## src/rtl/pwm_duty_ramp_ctrl.sv

```systemverilog
`default_nettype none
// ============================================================================
// Module      : pwm_duty_ramp_ctrl
// Description : Duty-cycle sequencer for the PWM datapath. Accepts duty
//               requests over valid/ready, ramps duty toward the target by a
//               programmable step at PWM period boundaries, and latches an
//               external fault that forces duty to zero until cleared.
// Revision    : 1.0 - initial release
// ============================================================================
module pwm_duty_ramp_ctrl #(
  parameter int R         = 8,
  parameter int STEP_BITS = 4
) (
  input  logic                 clk,
  input  logic                 reset,
  input  logic                 enable,
  input  logic                 period_end,
  input  logic                 req_valid,
  output logic                 req_ready,
  input  logic [R:0]           req_duty,
  input  logic [STEP_BITS-1:0] req_step,
  input  logic                 fault,
  input  logic                 fault_clr,
  output logic [R:0]           duty_out,
  output logic                 busy,
  output logic                 done,
  output logic                 fault_latched
);

  typedef enum logic [1:0] {
    ST_IDLE  = 2'd0,
    ST_RAMP  = 2'd1,
    ST_FAULT = 2'd2
  } state_t;

  // Largest legal duty (100 %), 2^R in R+1 bits.
  localparam logic [R:0] DUTY_MAX = {1'b1, {R{1'b0}}};

  state_t               state_q, state_d;
  logic [R:0]           duty_q, duty_d;
  logic [R:0]           target_q, target_d;
  logic [STEP_BITS-1:0] step_q, step_d;
  logic                 fault_q, fault_d;
  logic                 done_q, done_d;

  logic [R+1:0] w_duty_ext;
  logic [R+1:0] w_target_ext;
  logic [R+1:0] w_step_ext;
  logic [R+1:0] w_sum_up;
  logic [R+1:0] w_tgt_plus_step;
  logic [R:0]   w_step_short;
  logic [R:0]   w_diff_down;
  logic [R:0]   w_req_clamped;

  // Ramp arithmetic carried one bit wider so that duty+step never wraps.
  assign w_duty_ext      = {1'b0, duty_q};
  assign w_target_ext    = {1'b0, target_q};
  assign w_step_ext      = (R+2)'(step_q);
  assign w_sum_up        = w_duty_ext + w_step_ext;
  assign w_tgt_plus_step = w_target_ext + w_step_ext;
  assign w_step_short    = (R+1)'(step_q);
  // Only used when duty exceeds target+step, so it can never underflow.
  assign w_diff_down     = duty_q - w_step_short;
  assign w_req_clamped   = (req_duty > DUTY_MAX) ? DUTY_MAX : req_duty;

  assign req_ready     = (state_q == ST_IDLE) && enable && !fault_q;
  assign busy          = (state_q == ST_RAMP);
  assign duty_out      = duty_q;
  assign done          = done_q;
  assign fault_latched = fault_q;

  // State and datapath registers, cleared immediately by reset.
  always_ff @(posedge clk or posedge reset) begin
    if (reset) begin
      state_q  <= ST_IDLE;
      duty_q   <= '0;
      target_q <= '0;
      step_q   <= '0;
      fault_q  <= 1'b0;
      done_q   <= 1'b0;
    end else begin
      state_q  <= state_d;
      duty_q   <= duty_d;
      target_q <= target_d;
      step_q   <= step_d;
      fault_q  <= fault_d;
      done_q   <= done_d;
    end
  end

  // Next-state logic: fault overrides disable, which overrides normal work.
  always_comb begin
    state_d  = state_q;
    duty_d   = duty_q;
    target_d = target_q;
    step_d   = step_q;
    fault_d  = fault_q;
    done_d   = 1'b0;

    if (fault) begin
      state_d  = ST_FAULT;
      duty_d   = '0;
      target_d = '0;
      fault_d  = 1'b1;
    end else if (state_q == ST_FAULT) begin
      // The latched fault survives a disable; only an explicit clear exits.
      if (fault_clr) begin
        state_d  = ST_IDLE;
        duty_d   = '0;
        target_d = '0;
        fault_d  = 1'b0;
      end
    end else if (!enable) begin
      state_d  = ST_IDLE;
      duty_d   = '0;
      target_d = '0;
    end else begin
      case (state_q)
        ST_IDLE: begin
          // A coincident period_end is ignored so the first step lands a
          // full period after acceptance.
          if (req_valid && req_ready) begin
            target_d = w_req_clamped;
            step_d   = req_step;
            state_d  = ST_RAMP;
          end
        end
        ST_RAMP: begin
          if (period_end) begin
            if ((step_q == '0) ||
                ((target_q >= duty_q) && (w_sum_up >= w_target_ext)) ||
                ((target_q <  duty_q) && (w_duty_ext <= w_tgt_plus_step))) begin
              duty_d  = target_q;
              done_d  = 1'b1;
              state_d = ST_IDLE;
            end else if (target_q >= duty_q) begin
              duty_d = w_sum_up[R:0];
            end else begin
              duty_d = w_diff_down;
            end
          end
        end
        default: begin
          state_d = ST_IDLE;
        end
      endcase
    end
  end

endmodule
`default_nettype wire

```

## config.mk

```make
export PLATFORM = ihp-sg13g2
export DESIGN_NAME = pwm_duty_ramp_ctrl
export DESIGN_NICKNAME = d
export VERILOG_FILES = /design/src/rtl/pwm_duty_ramp_ctrl.sv
export SDC_FILE = /design/constraint.sdc
export NUM_CORES = 1
export LEC_CHECK = 0
export BUFFER_PORTS_ARGS = -buffer_cell sg13g2_buf_2
export CAP_MARGIN = 20
export CORE_ASPECT_RATIO = 1.2
export CORE_MARGIN = 20
export CORE_UTILIZATION = 45
export DETAILED_ROUTE_END_ITERATION = 10
export HOLD_SLACK_MARGIN = 0.02
export PLACE_DENSITY = 0.72
export SLEW_MARGIN = 40
export SYNTH_ARGS = -nofsm -noshare
export SYNTH_HDL_FRONTEND = slang
export SYNTH_SLANG_ARGS = --single-unit
```

## constraint.sdc

```tcl
create_clock -name clk -period 2.3 [get_ports clk]
set_clock_uncertainty 0.15 [all_clocks]
set_input_delay 0.23 -clock clk [delete_from_list [all_inputs] [get_ports clk]]
set_output_delay 0.23 -clock clk [all_outputs]
set_load 0.01 [all_outputs]
```

# Word-level counts from Yosys, hierarchy flattened
# Index checks and enable logic that the tools add are counted.
word_totals:
  reg_bits: 26
  latch_bits: 0
  ramBits: 0
  mem_bits_ro: 0
  in_bits: 20
  output_inout_bits: 13
  elab_cells: 74
  n_memories: 0
op_classes:
  add_sub_neg: 3
  mul: 0
  n_div: 0
  order_cmp: 5
  n_eq_ne: 10
  shift: 0
  muxes: 31
  bitwise: 2
  reduce_logical: 17
ops:
  columns: ["op", "count"]
  rows:
  - ["9-bit two-way mux", 14]
  - ["9-bit by 4-bit adder with 10-bit output", 2]
  - ["4-bit by 1-bit != test with 1-bit output (second input constant)", 4]
  - ["2-bit two-way mux", 7]
  - ["10-bit by 9-bit greater-or-equal comparator with 1-bit output", 1]
  - ["9-bit by 10-bit <= comparator with 1-bit output", 1]
  - ["5-bit by 3-bit != test with 1-bit output (second input constant)", 2]
  - ["9-bit greater-or-equal comparator", 1]
  - ["9-bit > comparator (second input constant)", 1]
  - ["9-bit < comparator", 1]
  - ["1-bit two-way mux", 9]
  - ["9-bit by 4-bit subtractor with 9-bit output", 1]
  - ["3-bit AND reduction", 2]
  - ["1-bit logical AND", 5]
  - ["5-bit by 4-bit != test with 1-bit output (second input constant)", 1]
  - ["5-bit AND reduction", 1]
  - ["4-bit zero test", 1]
  - ["2-bit case mux with 2 select lines", 1]
  - ["4-bit AND reduction", 1]
  - ["2-bit nonzero test", 2]
  - ["3-bit != test (second input constant)", 1]
  - ["2-bit by 1-bit == test with 1-bit output (second input constant)", 1]
  - ["2-bit == test (second input constant)", 1]
  - ["2-bit zero test", 1]
  - ["4 further kinds", 6]

# Depth between registers and ports, before layout
# Gate-level depths: netlist (run 1).
logic_depth:
  word_depth: 11
  mapped_depth: 14
  mapped_depth_nobuf: 10

# Least setup slack after synthesis (run 1)
# OpenSTA, ideal clock, no wires.
synth_timing:
  kind: "reg-to-reg"
  from: "reg duty_q[2], in the netlist duty_out[2]"
  to: "reg duty_q[2], in the netlist duty_out[2]"
  setup_ns: 0.129
  t_arrival_ns: 1.800
  required_ns: 2.021
  slack_ns: 0.221
  stages_incl_launch_ff: 14
  path_buffers: 3
  synth_period_minus_slack_ns: 2.079
  cell_sequence: "dfrbpq_1 buf_8 a22oi_1 a221oi_1 o21ai_1 or2_1 buf_4 a221oi_1 nand3b_1 a21o_1 a22oi_1 buf_8 mux2_2 o21ai_1"
synth_between:
  elab_chain_len: 11
  word_cells_on_any_way: 17
  classes_between: "add/sub (2); order compare (4); mux (7); reduce/logical (4)"
synth_lines:
  columns: ["item", "line", "text"]
  rows:
  - ["start, declared", "40", "logic [R:0] duty_q, duty_d;"]
  - ["start signal, assigned", "83", "duty_q <= duty_d;"]
  - ["9-bit by 4-bit adder with 10-bit output", "59", "assign w_sum_up = w_duty_ext + w_step_ext;"]
  - ["10-bit by 9-bit greater-or-equal comparator with 1-bit output", "131", "((target_q >= duty_q) && (w_sum_up >= w_target_ext)) ||"]
  - ["1-bit logical AND", "131", null]
  - ["1-bit logical OR", "130", "if ((step_q == '0) ||"]
  - ["1-bit logical OR", "131", null]
  - ["9-bit two-way mux (*)", "130", null]
  - ["9-bit two-way mux (*)", "129", "if (period_end) begin"]
  - ["9-bit two-way mux (*)", "118", "case (state_q)"]
  - ["9-bit two-way mux (*)", "113", "end else if (!enable) begin"]
  - ["9-bit two-way mux (*)", "105", "end else if (state_q == ST_FAULT) begin"]
  - ["9-bit two-way mux (*)", "100", "if (fault) begin"]
# Every way passes the cells marked *; elsewhere a longest branch is shown, timed or not. The select of a mux whose other input is x is not followed.
# A chain may end at the register's enable or synchronous reset.

# Worst setup path in the final report (run 1)
layout_timing:
  from: "reg step_q[1]"
  to: "reg duty_q[1], in the netlist duty_out[1]"
layout_between:
  elab_chain_len: 11
  word_cells_on_any_way: 17
  classes_between: "add/sub (3); order compare (2); mux (7); reduce/logical (5)"
layout_lines:
  columns: ["item", "line", "text"]
  rows:
  - ["start, declared", "42", "logic [STEP_BITS-1:0] step_q, step_d;"]
  - ["start signal, assigned", "85", "step_q <= step_d;"]
  - ["9-bit by 4-bit adder with 10-bit output", "59", null]
  - ["10-bit by 9-bit greater-or-equal comparator with 1-bit output", "131", null]
  - ["1-bit logical AND", "131", null]
  - ["1-bit logical OR", "130", null]
  - ["1-bit logical OR", "131", null]
  - ["9-bit two-way mux (*)", "130", null]
  - ["9-bit two-way mux (*)", "129", null]
  - ["9-bit two-way mux (*)", "118", null]
  - ["9-bit two-way mux (*)", "113", null]
  - ["9-bit two-way mux (*)", "105", null]
  - ["9-bit two-way mux (*)", "100", null]
# Marked as above.

==> results.cfg, run 1 <==
[drt]
dr.pass1.iters = 4
via_per_inst = 6.47
wirelength_microns = 10700
avgRoutedWirePerCell_microns = 23.6
first_iter_violations = 207
antenna_left = 0
routed-via-count = 2937
drcViolationCount = 0

[placed_design]
dp_cells = 425
port_buffers = 32
gp_congestion = 0.505
hpwl_microns = 8280
post_dp_cell_area_sq_mm = 0.00504

[layout]
instances_no_fill = 454
design_area_sq_mm = 0.00536
layout.nets = 474
seqCellArea_sq_mm = 0.00128
num-fill-cells = 587
layout-drive-gt1-share = 0.159
multiInputGateArea_sq_mm = 0.00303
syn_to_final_growth_pct = 14.2
n_antenna_cell = 0
layout_common_cells = buf_1, nand2_1, buf_2, o21ai_1, nor2_1
mostFrequentLayoutCell = buf_1

[setup_path]
crit_fanout = 8
rr_worst_depth = 19
crit_path_end_kind = flop
crit_arrival_ns = 2.18
crit_top_cell = buf_1
crit_path_start = step_q[1]
r2r_slack_ns = 0.04
r2r_start = step_q[1]
cp_data_required_time_ns = 2.21
slowest_delay_ns = 0.23
path_cells = buf_2, buf_2, xor2_1, buf_1, buf_1, buf_1, buf_1, buf_1, buf_1, buf_1, buf_1, buf_1, buf_1, buf_1, buf_1, buf_1, xor2_1, mux2_2, o21ai_1
critPathKind = reg2reg
critPathLaunchType = flop
r2r_end = duty_out[1]
cp_slowest_cell = xor2_1
worstSetupEndpoint = duty_out[1]

[cts]
clockBufferDepth = 2
root_buffer = buf_4
cts_tree = done
numClockSinks = 26
clk_pin_slew_ns = 0.05
htreeDepth = 2
hold_buffers = 0
clock_latency_ns = 0.20
numCtsBuffers = 5

[synth]
ys_ff_latch = 26
ys_seq_area_frac = 0.271
syn_inst = 369
synth-compound-area-share = 0.200
ys_top_cells_by_area = dfrbpq_1, nand2_1, o21ai_1, a21oi_1, xnor2_1
synth_xor_area_frac = 0.0618
synthesis.area_sq_mm = 0.00470
ys_types = 33
synthSimpleGateAreaFrac = 0.327
synth_ff_type = dfrbpq_1
synth_nets = 389
synth_comb_area_leader = simple AND/OR/NAND/NOR gates
yosysWarnings = 1
muxShareOfSynthArea = 0.0444
syn_area_per_cell_sq_um = 12.7
synth_top_area_frac = 0.271
synth_top_area_cell = dfrbpq_1

[global_route]
grt-ovfl-total = 0
grt_max_degree = 9
grt.total_usage = 0.0695
grt_pass1_vias = 2727
antenna_found_initial = 0
grt_pass1_wl_microns = 16500

[timing]
worst_pin_slew_ns = 0.523
drv_fanout = 0
finalSetupTns_ns = 0
rsz0062_at_grt = true
fin_crit_sh = 0.985
hold_viol = 0
slew_violations = 0
period_minus_slack_ns = 2.26
fmax_ghz = 0.442
setup-violations-final = 0
max_slew_margin = 0.791

[floorplan]
row_count = 28
core_area_sq_mm = 0.00981
io_pins = 33
die_area_sq_mm = 0.0202
chipHeight_microns = 152
nWellTaps = 0
initial_core_util = 0.479
die_x_microns = 133

[power]
p_per_area_mw_per_mm2 = 208
vdd_drop_max_uv = 2600
p_leak_nw = 296

[min_path]
holdCritStartpoint = req_duty[0]
hold_path.class = in2reg

[run]
drv_cap = 0

[outcome]
status = complete, no violations
-- kinds of logic after synthesis --
family	after synthesis
xor gates and xnor gates	20
muxes	11
and+or+nand+nor	174
buffers and inverters	46
DFF	26
AOI/OAI and AO/OA	92
-- critical path, delay by kind of cell (launching register included) --
| kind | cells | cell delay [ns] |
|---|---|---|
| compound gates | 1 | 0.09 |
| xor+xnor | 2 | 0.34 |
| buf+inv | 15 | 1.18 |
| flops | 1 | 0.21 |
| mux | 1 | 0.15 |
-- worst min-delay path by stage --
| stage | end | slack (ns) | cells after the start |
|---|---|---|---|
| after global routing | target_q[7] | 0.04 | 3 |
| final | target_q[0] | 0.05 | 3 |
| after detailed placement | target_q[8] | 0.16 | 2 |
| after floorplan | target_q[8] | 0.13 | 2 |
| after global placement | target_q[8] | 0.16 | 2 |
| after CTS | target_q[5] | 0.04 | 3 |
-- metal layers --
layer,vias up,global-route usage,routed length [microns]
Metal1,1484,-,-
Metal2,1326,0.187,5700
Metal3,124,0.0984,4320
Metal4,3,0.00319,674
Metal5,-,0,18
-- what timing repair did --
item,CTS,global route
setup buffers,0,22
pin swaps,0,11
setup endpoints to repair,1,11
gates resized for setup,1,15
-- registers in the layout, indices dropped and copies added (netlist names) --
name / flops
duty_out: 9
target_q: 9
step_q: 4
state_q: 2
done: 1
fault_latched: 1
-- layout make-up --
| class | count | area share |
|---|---|---|
| inverters | 23 | 0.0244 |
| multi-input cells | 297 | 0.565 |
| repair buffers | 101 | 0.156 |
| clock buffers | 5 | 0.0135 |
| flip-flops and latches | 26 | 0.239 |
| clock inverters | 2 | 0.00203 |
-- where the power goes --
part / internal [mW] / switching [mW]
clock network: 0.0833 / 0.104
logic: 0.124 / 0.150
registers: 0.636 / 0.0198
-- synth_stat cells (10+ instances only) --
cell type,count
nand2_1,50
o21ai_1,38
dfrbpq_1,26
nor2_1,26
a21oi_1,25
inv_1,20
nand2b_1,20
nor3_1,16
xnor2_1,14
a221oi_1,12
a22oi_1,12
nor4_1,11
nand3_1,10
nor2b_1,10
-- through the flow --
step	worst slack, ns	utilization	hold WS, ns	power, mW
2_1_floorplan	0.221	-	0.132	0.845
3_3_place_gp	0.0167	0.514	0.162	0.896
3_5_place_dp	0.0157	0.514	0.162	0.900
4_1_cts	0.00192	0.524	0.0436	1.09
5_1_grt	-0.107	0.547	0.0377	1.16
6_report	0.0350	0.547	0.0513	1.12
Note: power is estimated with default switching activity, not from simulation.
==> run 2, diff against run 1 <==
- ABC_AREA: unset -> 1
- PLACE_DENSITY: 0.72 -> 0.73
==> results.cfg, run 2 <==
[setup_path]
crit_path_end_kind = flop
r2r_end = duty_out[6]
r2r_slack_ns = 0.25
r2r_start = step_q[0]
critPathLaunchType = flop
critPathKind = reg2reg
rr_worst_depth = 21
crit_arrival_ns = 1.98
crit_fanout = 7
cp_data_required_time_ns = 2.23

[placed_design]
port_buffers = 32
post_dp_cell_area_sq_mm = 0.00426
hpwl_microns = 6490
gp_congestion = 0.528

[cts]
root_buffer = buf_4
htreeDepth = 2
cts_tree = done
clk_pin_slew_ns = 0.05
numCtsBuffers = 5
clock_latency_ns = 0.20
hold_buffers = 0
numClockSinks = 26
clockBufferDepth = 2

[power]
p_per_area_mw_per_mm2 = 270
pwr-share-clk = 0.157
p_leak_nw = 261
power.share.sequential = 0.563
internal_power_mw = 0.850
power.switching_mw = 0.329
vdd_drop_max_uv = 4120
switching_share = 0.279
p_comb_frac = 0.280

[synth]
synth_nets = 367
ys_ff_latch = 26
ys_types = 24
yosysWarnings = 1
synth_top_area_cell = dfrbpq_1
ys_seq_area_frac = 0.325
ys_top_cells_by_area = dfrbpq_1, nand2_1, nand3_1, nor2_1, o21ai_1
synth_top_area_frac = 0.325
synthesis.area_sq_mm = 0.00392
yosysMostFrequentCell = nand2_1
syn_area_per_cell_sq_um = 11.3
syn_inst = 347
synth_commonest_cells = nand2_1, nand3_1, inv_1
synth_ff_type = dfrbpq_1

[floorplan]
chipHeight_microns = 142
die_area_sq_mm = 0.0178
core_area_sq_mm = 0.00835
die_x_microns = 125
initial_core_util = 0.469
nWellTaps = 0
io_pins = 33
row_count = 26

[run]
drv_cap = 0

[drt]
via_per_inst = 5.81
first_iter_violations = 155
antenna_left = 0
routed-via-count = 2302
dr.pass1.iters = 4
wirelength_microns = 7850
drcViolationCount = 0
avgRoutedWirePerCell_microns = 19.8

[layout]
syn_to_final_growth_pct = 11.4
mostFrequentLayoutCell = nand2_1
n_antenna_cell = 0
post-route-util = 0.522
layout_common_cells = nand2_1, nand3_1, inv_1, buf_2, nor2_1
design_area_sq_mm = 0.00436
layout-drive-gt1-share = 0.121
layout.nets = 416

[timing]
hold_viol = 0
worst_pin_slew_ns = 0.339
slew_violations = 0
fmax_ghz = 0.489
drv_fanout = 0
setup-violations-final = 0
period_minus_slack_ns = 2.05
fin_crit_sh = 0.889
finalSetupTns_ns = 0
max_slew_margin = 0.865

[global_route]
grt_pass1_vias = 2203
grt_pass1_wl_microns = 12900
grt_max_degree = 9
grt.total_usage = 0.0621
antenna_found_initial = 0
grt-ovfl-total = 0

[min_path]
holdPathEnd = target_q[6]
holdCritStartpoint = req_duty[6]
hold_path.class = in2reg
hold_depth = 3

[outcome]
status = complete, no violations
==> run 2: changes by cell type in the layout (fill, tap and decap cells not counted), moves of 15 or more <==
cell | previous run | this run
buf_1 | 56 | 16
inv_1 | 22 | 39
nand2_1 | 50 | 106
nand3_1 | 10 | 44
o21ai_1 | 38 | 23
==> run 2: logic make-up after synthesis <==
logic type / count (synthesis) / synth area share
flip-flops: 26 / 0.325
buffers and inverters: 45 / 0.0686
AO/OA/AOI/OAI: 49 / 0.118
XOR/XNOR: 15 / 0.0556
AND/OR/NAND/NOR: 212 / 0.433
==> run 2: worst max-delay path by stage <==
stage,start,to,slack (ns),cells past startpoint
2_1_floorplan,duty_out[1],duty_out[1],0.48,16
3_3_place_gp,step_q[0],duty_out[7],0.24,19
3_5_place_dp,step_q[0],duty_out[0],0.21,19
4_1_cts,step_q[0],duty_out[0],0.19,19
5_1_grt,step_q[0],duty_out[6],-0.01,21
6_report,step_q[0],duty_out[6],0.25,21
==> run 2: final cells by class <==
type | instances | area [sq um]
clock buffer | 5 | 72.6
timing repair buffer | 50 | 425
multi-input combinational | 276 | 2370
fill | 536 | 3990
inverter | 37 | 201
sequential | 26 | 1280
clock inverter | 2 | 10.9
==> run 2: repair_timing <==
item,4_1_cts,5_1_grt
resized for setup,0,4
setup buffers,0,1
setup endpoints to repair,0,11
==> run 2: power groups by stage <==
stage | registers [mW] | clock network [mW] | logic (mW)
CTS | 0.663 | 0.186 | 0.329
global placement | 0.671 | 0 | 0.325
finish | 0.664 | 0.185 | 0.330
detailed placement | 0.671 | 0 | 0.327
floorplan | 0.668 | 0 | 0.242
global route | 0.668 | 0.199 | 0.373
==> run 2: stage by stage <==
stage / total power, mW / worst slack, ns / hold WS, ns / cells
floorplan: 0.910 / 0.476 / 0.162 / 347
global placement: 0.996 / 0.235 / 0.165 / 388
detailed placement: 0.998 / 0.205 / 0.167 / 388
CTS: 1.18 / 0.195 / 0.0451 / 395
global route: 1.24 / -0.0104 / 0.0472 / 396
finish: 1.18 / 0.255 / 0.0486 / 396
==> run 2: worst max-delay path, stage by stage, from the launching register on <==
cell and delay [ns]:
dfrbpq_1 0.19, buf_2 0.10, nand2_1 0.08, inv_1 0.05
nand2_2 0.08, nand3_1 0.08, nand3_1 0.10, nand2_2 0.08
nand4_1 0.10, buf_2 0.11, nor2b_1 0.09, nand2_1 0.07
nand2_1 0.06, a21oi_1 0.06, nand2_1 0.05, nand2_1 0.06
nand2_2 0.05, nand2_2 0.10, buf_1 0.13, nand2_1 0.05
nand3_1 0.07, nand2_1 0.04
==> run 2: metal layers <==
layer	track usage	wire [microns]	vias up
Metal1	-	-	1243
Metal2	0.167	4250	998
Metal3	0.0918	3320	61
Metal4	0	284	0
Metal5	0	0	-
==> run 3, diff against run 2 <==
- clock period: 2.3 -> 2.2 ns (I/O delays scaled with it)
==> results.cfg, run 3 (same netlist as run 2, synthesis figures left out) <==
[min_path]
holdCritStartpoint = period_end
holdPathEnd = done
hold_path.class = in2reg
hold_depth = 3

[setup_path]
r2r_end = duty_out[5]
crit_path_end_kind = flop
critPathLaunchType = flop
crit_arrival_ns = 1.95
crit_fanout = 8
r2r_start = duty_out[1]
rr_worst_depth = 17
critPathKind = reg2reg
cp_data_required_time_ns = 2.13
r2r_slack_ns = 0.18

[drt]
dr_wl_metal3_microns = 3300
antenna_left = 0
routed-wl-metal4_microns = 136
wirelength_microns = 7780
routed-via-count = 2221
drcViolationCount = 0
via_per_inst = 5.58
wl_metal2_microns = 4340
dr.pass1.iters = 4
first_iter_violations = 123
avgRoutedWirePerCell_microns = 19.6

[layout]
mostFrequentLayoutCell = nand2_1
syn_to_final_growth_pct = 12.1
layout.nets = 418
design_area_sq_mm = 0.00439
layout_common_cells = nand2_1, nand3_1, inv_1, buf_2, nor2_1
instances_no_fill = 398
layout-drive-gt1-share = 0.131
n_antenna_cell = 0

[timing]
fin_crit_sh = 0.918
drv_fanout = 0
finalSetupTns_ns = 0
fmax_ghz = 0.495
setup-violations-final = 0
slew_violations = 0
worst_pin_slew_ns = 0.338
hold_viol = 0
rsz0062_at_grt = false
max_slew_margin = 0.865
period_minus_slack_ns = 2.02

[placed_design]
gp_congestion = 0.528
dp_cells = 388
port_buffers = 32
hpwl_microns = 6490
post_dp_cell_area_sq_mm = 0.00426

[global_route]
grt-ovfl-total = 0
grt_pass1_wl_microns = 12400
antenna_found_initial = 0
grt_max_degree = 9
grt.total_usage = 0.0603
grt_pass1_vias = 2140

[floorplan]
chipHeight_microns = 142
initial_core_util = 0.469
row_count = 26
die_x_microns = 125
core_area_sq_mm = 0.00835
die_area_sq_mm = 0.0178
nWellTaps = 0
io_pins = 33

[cts]
root_buffer = buf_4
clock_latency_ns = 0.19
cts_tree = done
htreeDepth = 2
clk_pin_slew_ns = 0.05
numClockSinks = 26
numCtsBuffers = 5
clockBufferDepth = 2

[run]
drv_cap = 0

[power]
pwr-share-clk = 0.153
vdd_drop_max_uv = 2880
power.share.sequential = 0.568
power.switching_mw = 0.341
internal_power_mw = 0.890
p_per_area_mw_per_mm2 = 281
switching_share = 0.277
p_comb_frac = 0.280
p_leak_nw = 257

[outcome]
status = complete, no violations
[run 3: cell count changes in the layout (fill, tap and decap cells not counted), sizes merged]
cell / delta
buf: +2
[run 3: worst max path at each step]
| stage | startpoint | end | slack (ns) | cells after the start |
|---|---|---|---|---|
| 6_report | duty_out[1] | duty_out[5] | 0.18 | 17 |
| 4_1_cts | step_q[0] | duty_out[5] | 0.08 | 18 |
| 3_5_place_dp | step_q[0] | duty_out[5] | 0.09 | 18 |
| 2_1_floorplan | duty_out[1] | duty_out[1] | 0.38 | 16 |
| 5_1_grt | step_q[0] | duty_out[5] | 0.004 | 19 |
| 3_3_place_gp | step_q[0] | duty_out[1] | 0.11 | 18 |
[run 3: layout make-up]
class | count | area, sq um
multi-input cells | 276 | 2390
clock buffers | 5 | 72.6
flip-flops and latches | 26 | 1280
repair buffers | 52 | 439
clock inverters | 2 | 10.9
fillers | 539 | 3960
inverters | 37 | 201
[run 3: power by group through the flow]
stage	Clock [mW]	Combinational, mW	Sequential (mW)
finish	0.188	0.345	0.699
global route	0.204	0.389	0.702
CTS	0.191	0.339	0.696
detailed placement	0	0.337	0.705
global placement	0	0.333	0.704
floorplan	0	0.253	0.698
[run 3: layer usage]
metal   GRT usage  share of wire
Metal5          0              0
Metal4    0.00108          0.017
Metal3     0.0892           0.42
Metal2      0.161           0.56
[run 3: repair_timing]
action,4_1_cts,5_1_grt
setup buffers,0,3
gates resized for setup,0,8
hold buffers,0,0
setup endpoints to repair,0,10
[run 3: critical path, stage by stage (launching register included)]
cell and delay [ns]:
dfrbpq_2 0.24, xor2_1 0.14, nand2_2 0.09, nand3_1 0.08, nand3_1 0.11, nand2_2 0.07, nand4_1 0.17, xnor2_1 0.17
a21oi_1 0.09, nand2_1 0.07, nand2_1 0.04, nand2_1 0.06, nand2_2 0.05, nand2_2 0.07, buf_2 0.13, nand2_1 0.05
nand3_1 0.09, nand2_1 0.05
[run 3: stage by stage]
step | hold WS [ns] | util | worst slack (ns) | power (mW)
6_report | 0.0336 | 0.526 | 0.181 | 1.23
5_1_grt | 0.0279 | 0.526 | 0.00439 | 1.29
4_1_cts | 0.0302 | 0.521 | 0.0843 | 1.23
3_5_place_dp | 0.163 | 0.511 | 0.0879 | 1.04
3_3_place_gp | 0.162 | 0.511 | 0.108 | 1.04
2_1_floorplan | 0.156 | - | 0.376 | 0.951
